==> config.mk <==
export PLATFORM = ihp-sg13g2
export DESIGN_NAME = mem_port_arbiter
export DESIGN_NICKNAME = d
export VERILOG_FILES = /design/src/rtl/mem_port_arbiter.sv
export SDC_FILE = /design/constraint.sdc
export NUM_CORES = 1
export LEC_CHECK = 0
export ABC_CLOCK_PERIOD_IN_PS = 2650
export BUFFER_PORTS_ARGS = -buffer_cell sg13g2_buf_1
export CORE_MARGIN = 30
export CORE_UTILIZATION = 48
export CTS_CLUSTER_DIAMETER = 50
export DETAILED_ROUTE_END_ITERATION = 8
export PLACE_DENSITY = 0.88
export SLEW_MARGIN = 40
export SYNTH_ARGS = -nofsm -noshare
export SYNTH_HDL_FRONTEND = slang
export SYNTH_SLANG_ARGS = --single-unit
==> constraint.sdc <==
create_clock -name clk -period 2.65 [get_ports clk]
set_input_delay 0.53 -clock clk [delete_from_list [all_inputs] [get_ports clk]]
set_output_delay 0.53 -clock clk [all_outputs]
set_load 0.01 [all_outputs]
==> src/rtl/mem_port_arbiter.sv <==
// Shares one single-port memory between instruction fetch and load/store,
// with MEM priority, bounded IF starvation and fetch cancellation on flush.
module mem_port_arbiter #(
    parameter int unsigned LATENCY    = 2,
    parameter int unsigned STARVE_MAX = 3,
    parameter int unsigned AW         = 32
) (
    input  logic          clk,
    input  logic          rst,
    input  logic          if_req,
    input  logic [AW-1:0] if_addr,
    input  logic          if_flush,
    output logic          if_ack,
    output logic [31:0]   if_rdata,
    output logic          if_stall,
    input  logic          dm_req,
    input  logic          dm_we,
    input  logic [1:0]    dm_wbits,
    input  logic [2:0]    dm_rbits,
    input  logic [AW-1:0] dm_addr,
    input  logic [31:0]   dm_wdata,
    output logic          dm_ack,
    output logic [31:0]   dm_rdata,
    output logic          dm_stall,
    output logic          mem_en,
    output logic          mem_we,
    output logic [1:0]    mem_wbits,
    output logic [2:0]    mem_rbits,
    output logic [AW-1:0] mem_addr,
    output logic [31:0]   mem_wdata,
    input  logic [31:0]   mem_rdata
);

    localparam int unsigned CW = $clog2(LATENCY + 1);
    localparam int unsigned SW = (STARVE_MAX > 0) ? $clog2(STARVE_MAX + 1) : 1;
    localparam logic [CW-1:0] CNT_LAST   = CW'(LATENCY);
    localparam logic [SW-1:0] STARVE_LIM = SW'(STARVE_MAX);
    // Fetches always read a full word.
    localparam logic [2:0] IF_RBITS = 3'b010;

    typedef enum logic [1:0] {IDLE, ACC_I, ACC_D} state_e;

    state_e          state_q, state_d;
    logic [CW-1:0]   cnt_q, cnt_d;
    logic [SW-1:0]   starve_q, starve_d;
    logic            cancel_q, cancel_d;
    logic            we_q, we_d;
    logic [1:0]      wbits_q, wbits_d;
    logic [2:0]      rbits_q, rbits_d;
    logic [AW-1:0]   addr_q, addr_d;
    logic [31:0]     wdata_q, wdata_d;
    logic            done;
    logic            if_elig;

    assign if_elig = if_req & ~if_flush;
    assign done    = (state_q != IDLE) && (cnt_q == CNT_LAST);

    // NOTE: every signal gets a default first so no path leaves one unassigned (no latches).
    always_comb begin
        state_d  = state_q;
        cnt_d    = cnt_q;
        starve_d = starve_q;
        cancel_d = cancel_q;
        we_d     = we_q;
        wbits_d  = wbits_q;
        rbits_d  = rbits_q;
        addr_d   = addr_q;
        wdata_d  = wdata_q;

        unique case (state_q)
            IDLE: begin
                if (dm_req && ((starve_q < STARVE_LIM) || !if_elig)) begin
                    state_d = ACC_D;
                    cnt_d   = CW'(1);
                    we_d    = dm_we;
                    wbits_d = dm_wbits;
                    rbits_d = dm_rbits;
                    addr_d  = dm_addr;
                    wdata_d = dm_wdata;
                    if (if_elig) starve_d = starve_q + SW'(1);
                end else if (if_elig) begin
                    state_d  = ACC_I;
                    cnt_d    = CW'(1);
                    we_d     = 1'b0;
                    wbits_d  = 2'b00;
                    rbits_d  = IF_RBITS;
                    addr_d   = if_addr;
                    wdata_d  = 32'h0;
                    starve_d = '0;
                end
            end
            ACC_I, ACC_D: begin
                // The memory cannot abort, so a flush only hides the fetch result.
                if (state_q == ACC_I && if_flush) cancel_d = 1'b1;
                if (done) begin
                    state_d  = IDLE;
                    cnt_d    = '0;
                    cancel_d = 1'b0;
                end else begin
                    cnt_d = cnt_q + CW'(1);
                end
            end
            default: state_d = IDLE;
        endcase
    end

    // NOTE: sequential state uses non-blocking assignments; the latched access
    // fields are reset too because they drive memory-facing outputs directly.
    always_ff @(posedge clk or negedge rst) begin
        if (!rst) begin
            state_q  <= IDLE;
            cnt_q    <= '0;
            starve_q <= '0;
            cancel_q <= 1'b0;
            we_q     <= 1'b0;
            wbits_q  <= 2'b00;
            rbits_q  <= 3'b000;
            addr_q   <= '0;
            wdata_q  <= 32'h0;
        end else begin
            state_q  <= state_d;
            cnt_q    <= cnt_d;
            starve_q <= starve_d;
            cancel_q <= cancel_d;
            we_q     <= we_d;
            wbits_q  <= wbits_d;
            rbits_q  <= rbits_d;
            addr_q   <= addr_d;
            wdata_q  <= wdata_d;
        end
    end

    assign mem_en    = (state_q != IDLE);
    assign mem_we    = (state_q == ACC_D) && done && we_q;
    assign mem_wbits = wbits_q;
    assign mem_rbits = rbits_q;
    assign mem_addr  = addr_q;
    assign mem_wdata = wdata_q;

    assign dm_ack   = (state_q == ACC_D) && done;
    assign if_ack   = (state_q == ACC_I) && done && !cancel_q && !if_flush;
    assign dm_rdata = dm_ack ? mem_rdata : 32'h0;
    assign if_rdata = if_ack ? mem_rdata : 32'h0;
    assign dm_stall = dm_req & ~dm_ack;
    assign if_stall = if_req & ~if_ack;

endmodule

==> results of run 1 <==
## through the flow
stage / cell area (um^2) / instances / hold WS (ns) / total power [mW]
global placement: 9112 / 686 / 0.2703 / 3.751
CTS: 9520 / 706 / 0.2850 / 4.570
global route: 9520 / 706 / 0.2981 / 4.758
finish: 9520 / 706 / 0.2838 / 4.531
detailed placement: 9112 / 686 / 0.2754 / 3.820
floorplan: 7082 / 385 / 0.2615 / 3.210
## flip-flops by register name, indices dropped and copies added, names as in the netlist
| signal | count |
|---|---|
| cnt_q | 2 |
| mem_wbits | 2 |
| we_q | 1 |
| mem_addr | 32 |
| state_q | 2 |
| mem_wdata | 32 |
| mem_rbits | 3 |
| starve_q | 2 |
| cancel_q | 1 |
## worst max-delay path by stage
stage | startpoint | endpoint | slack (ns)
floorplan | if_flush | if_rdata[23] | 0.99
global placement | if_flush | if_rdata[21] | 0.71
detailed placement | if_flush | if_rdata[16] | 0.64
CTS | cnt_q[0] | dm_rdata[18] | 0.51
global route | state_q[1] | dm_rdata[16] | 0.38
finish | state_q[1] | if_rdata[16] | 0.52
## synth_stat cells, drive strengths merged
master  count
a21oi       3
nor4        1
buf        22
mux2       64
nand2      46
nor2b       6
dfrbpq     77
inv        41
nand3       1
a22oi       1
o21ai      47
xor2        1
and2       66
or2         1
nor3        2
nor2        2
nand2b      3
nand3b      1
## layer usage
| metal | track usage | vias up | wire length, um |
|---|---|---|---|
| Metal3 | 0.1373 | 53 | 9993 |
| Metal5 | 0 | - | 0 |
| Metal2 | 0.2192 | 1702 | 11650 |
| Metal4 | 0 | 0 | 353 |
| Metal1 | - | 1948 | - |
## kinds of logic (layout without fill, tap and decap cells)
kind of cell    count (synthesis)  count (layout)
simple gates                  129             129
flops                          77              77
mux                            64              64
buf+inv                        63             384
compound gates                 51              51
xor+xnor                        1               1
## power by group through the flow
stage / logic, mW / clock network [mW] / registers, mW
global placement: 1.25 / 0 / 2.50
global route: 1.41 / 0.801 / 2.55
detailed placement: 1.30 / 0 / 2.52
finish: 1.28 / 0.749 / 2.51
floorplan: 0.626 / 0 / 2.58
CTS: 1.30 / 0.762 / 2.51
## critical path, delay by kind of cell, from the launching register on
family	cells	cell delay (ns)
buffers and inverters	4	0.60
flip-flops	1	0.24
AND/OR/NAND/NOR	3	0.42
## layout make-up
| class | count | area, um^2 |
|---|---|---|
| clock inverter | 3 | 16.33 |
| clock buffer | 17 | 391.9 |
| fill | 731 | 5111 |
| multi-input combinational | 245 | 2756 |
| sequential | 77 | 3772 |
| inverter | 41 | 223.2 |
| timing repair buffer | 323 | 2361 |
==> results.tsv, run 1 <==
metric	value	unit
yosys-top-cells-area	dfrbpq_1, mux2_1, and2_1, o21ai_1, nand2_1	
cts_root_buf	buf_4	
status	finished with violations	
yosysTopAreaCellShare	0.5327	
crit_path_max_fanout	8	
clock_power_share	0.165	
post_cts_resized	0	
crit_slowest_cell	dfrbpq_1	
critPathCaptureType	primary output	
drive_gt1_frac	0.03116	
cts_buffers	17	
synth_cell_types	24	
critPathMaxStageDelay	0.24	ns
die_x	181.5	um
core	14630	um^2
synth_compound_area_frac	0.06559	
place_congestion	0.6378	
finalSetupViolCount	0	
netlist_area	7082	um^2
grt_util_all_layers	0.08687	
clock_latency	0.33	ns
cts_setup_buffers	0	
dieArea	32930	um^2
synth_comb_area_leader	multiplexers	
finalCriticalPeriod	2.132	ns
dpl_worst_slack	0.6384	ns
switching_share	0.2618	
clock_skew	0.002919	ns
hold_end	mem_wdata[19]	
synthMuxAreaShare	0.1640	
hold_violations	0	
combinationalPowerShare	0.282	
cpMostUsedCell	buf_1	
clkTransAtPathRegs	0.03	ns
n_antenna_cell	0	
p_sw	1.186	mW
cts_tree	built	
ios	278	
layout.nets	844	
areaGrowthSynthToFinish	34.44	%
dr.pass1.iters	4	
dp_hpwl	19670	um
wl_per_cell	31.16	um
synth_xor_area_frac	0.002050	
grt_pass1_wl	30930	um
tightest_slew	0.3794	ns
path_class	flop to primary output	
worst_r2r_endpoint	mem_addr[12]	
ir_worst_vdd	6.008	mV
holdPathStages	2	
critical_path.cell_chain	inv_1 > nand2_2 > nor4_2 > buf_1 > buf_1 > and2_1 > buf_1	
syn_avg_cell_area	18.39	um^2
p_int	3.345	mW
grt_pass1_vias	3727	
slew_violations	0	
p_leak	382.0	nW
vias	3703	
violations	fanout limit	
antenna_found_initial	0	
tapCellCount	0	
clock_path_buffers	2	
vias_per_cell	5.245	
ys_seq_elements	77	
htreeDepth	4	
die_h	181.5	um
holdCritPathClass	flop to flop	
r2r_slack	1.20	ns
ys_warn_count	1	
worst_slack	0.5179	ns
rsz0062_at_grt	no	
drv_fanout	1	
initial_utilization	0.4840	
powerDensity	476.0	nW/um^2
synth_nets	524	
cp-start-kind	flop	
ctsHoldBuffers	0	
ys_seq_area_frac	0.5327	
max-slew-margin-rel	0.8487	
max_freq	0.4690	GHz
grt_max_degree	17	
rows	32	
synthSimpleGateAreaFrac	0.1576	
worstPathRequired	2.12	ns
fin_crit_sh	0.8046	
regToRegStartpoint	starve_q[0]	
pwr-share-seq	0.553	
fin_setup_tns	0	ns
drv_cap	0	
yosysTopAreaCell	dfrbpq_1	
synth_cells	385	
layout_common_cells	buf_1, dfrbpq_1, and2_1, mux2_1, o21ai_1	
drcViolationCount	0	
drt_iter0_drc	222	
totalWireLength	22000	um
layout_commonest_cell	buf_1	
io_buffers	277	
hp-start	mem_wdata[19]	
cp.arrival	1.60	ns
final_util	0.6507	
ant_nets	0	
cts.sinks	77	
gr-total-overflow	0	
worstRegToRegCells	7	
Power figures use the tool's default switching activity.
==> run 2, diff against run 1 <==
- ABC_CLOCK_PERIOD_IN_PS: 2650 -> 2200
- CORE_UTILIZATION: 48 -> 45
- PLACE_DENSITY: 0.88 -> 0.83
- clock period: 2.65 -> 2.2 ns (I/O delays scaled with it)
==> results.tsv, run 2 (same netlist as run 1, synthesis figures left out) <==
metric	value	unit	change
dp_hpwl	20060	um	+2.0%
rows	33		+3.1%
max-slew-margin-rel	0.8847		+0.03600
ant_nets	0		unchanged
grt_util_all_layers	0.08425		-0.002617
vias_per_cell	5.239		-0.11%
path_class	flop to primary output		
p_leak	433.5	nW	+13%
htreeDepth	4		unchanged
holdPathStages	3		+1
clock_latency	0.33	ns	about the same
worstRegToRegCells	7		unchanged
tightest_slew	0.2892	ns	-0.09026 ns
cp.arrival	1.50	ns	-0.10 ns
drive_gt1_frac	0.03683		+0.005666
drv_cap	0		unchanged
finalSetupViolCount	0		unchanged
hold_violations	0		unchanged
fillCellCount	819		+12%
finalCriticalPeriod	1.942	ns	
layout_common_cells	buf_1, dfrbpq_1, and2_1, mux2_1, o21ai_1		
cp-start-kind	flop		
ir_worst_vdd	6.831	mV	+14%
grt_max_degree	17		unchanged
areaGrowthSynthToFinish	34.61	%	
fin_setup_tns	0	ns	unchanged
power.total	5.451	mW	+20%
drt_iter0_drc	206		-7.2%
vias	3699		-0.11%
cts.sinks	77		unchanged
drcViolationCount	0		unchanged
totalWireLength	22470	um	+2.1%
cts_root_buf	buf_4		
die_x	185.4	um	+2.2%
fin_hold_ws	0.2773	ns	-0.006511 ns
cts_tree	built		
slew_violations	0		unchanged
tapCellCount	0		unchanged
layout.nets	844		unchanged
crit_path_max_fanout	8		unchanged
clock_skew	0.004869	ns	+0.001951 ns
core	15570	um^2	+6.4%
status	finished with violations		
place_congestion	0.6417		+0.61%
dpl_cell_area	9125	um^2	+0.14%
critPathCaptureType	primary output		
wl_per_cell	31.82	um	+2.1%
n_antenna_cell	0		unchanged
ctsHoldBuffers	0		unchanged
fin_crit_sh	0.8828		
die_h	185.4	um	+2.2%
violations	fanout limit		
ios	278		unchanged
gr-total-overflow	0		unchanged
grt_pass1_wl	31180	um	+0.81%
dr.pass1.iters	4		unchanged
clkTransAtPathRegs	0.03	ns	about the same
grt_pass1_vias	3816		+2.4%
cts_buffers	17		unchanged
holdCritPathClass	input pin to flop		
antenna_found_initial	0		unchanged
cts_setup_buffers	0		unchanged
final_util	0.6124		-0.03832
io_buffers	277		unchanged
clock_path_buffers	2		unchanged
powerDensity	571.8	nW/um^2	+20%
initial_utilization	0.4549		-0.02911
fin_area	9533	um^2	+0.13%
rsz0062_at_grt	no		
worstPathRequired	1.76	ns	-0.36 ns
post_cts_resized	0		unchanged
drv_fanout	1		unchanged
dieArea	34390	um^2	+4.4%
max_freq	0.5149	GHz	
layout_commonest_cell	buf_1		
-- run 2: changes by cell type in the layout (fill, tap and decap cells not counted) --
cell / before / now
buf_1: 322 / 318
buf_2: 0 / 3
buf_4: 1 / 2
-- run 2: power breakdown --
part	switching (mW)	internal (mW)	total (mW)
Clock	0.354	0.551	0.905
Combinational	0.848	0.681	1.53
Sequential	0.229	2.79	3.02
Total	1.43	4.02	5.45
-- run 2: path summary, 6_finish.rpt --
check                             startpoint            end  slack (ns)
worst min-delay path            dm_wdata[17]  mem_wdata[17]        0.28
worst max-delay path              state_q[1]    if_rdata[4]        0.26
min in group asynchronous                rst    mem_addr[4]        0.36
max in group asynchronous                rst     state_q[1]        1.19
worst min register to register  mem_wdata[3]   mem_wdata[3]        0.28
worst max register to register   starve_q[0]   mem_addr[20]        0.77
-- run 2: worst max-delay path: stages, from the launching register on --
cell,delay (ns)
dfrbpq_1,0.24
inv_1,0.09
nand2_2,0.06
nor4_2,0.17
buf_1,0.19
buf_1,0.18
and2_1,0.13
buf_1,0.10
-- run 2: per-layer routing --
| metal | wire (um) | GRT usage |
|---|---|---|
| Metal5 | 8 | 0 |
| Metal4 | 423 | 0.001038 |
| Metal3 | 10170 | 0.1299 |
| Metal2 | 11870 | 0.2154 |
-- run 2: cell type report --
type                            count  area (um^2)  area share
Sequential cell                    77         3772      0.3957
Multi-Input combinational cell    245         2756      0.2891
Timing Repair Buffer              323         2373      0.2490
Clock buffer                       17        391.9     0.04111
Inverter                           41        223.2     0.02341
Clock inverter                      3        16.33    0.001713
-- run 2: metrics by stage --
stage	cells	worst slack, ns
floorplan	385	0.7248
global placement	686	0.4964
detailed placement	686	0.4270
CTS	706	0.2359
global route	706	0.1094
finish	706	0.2579
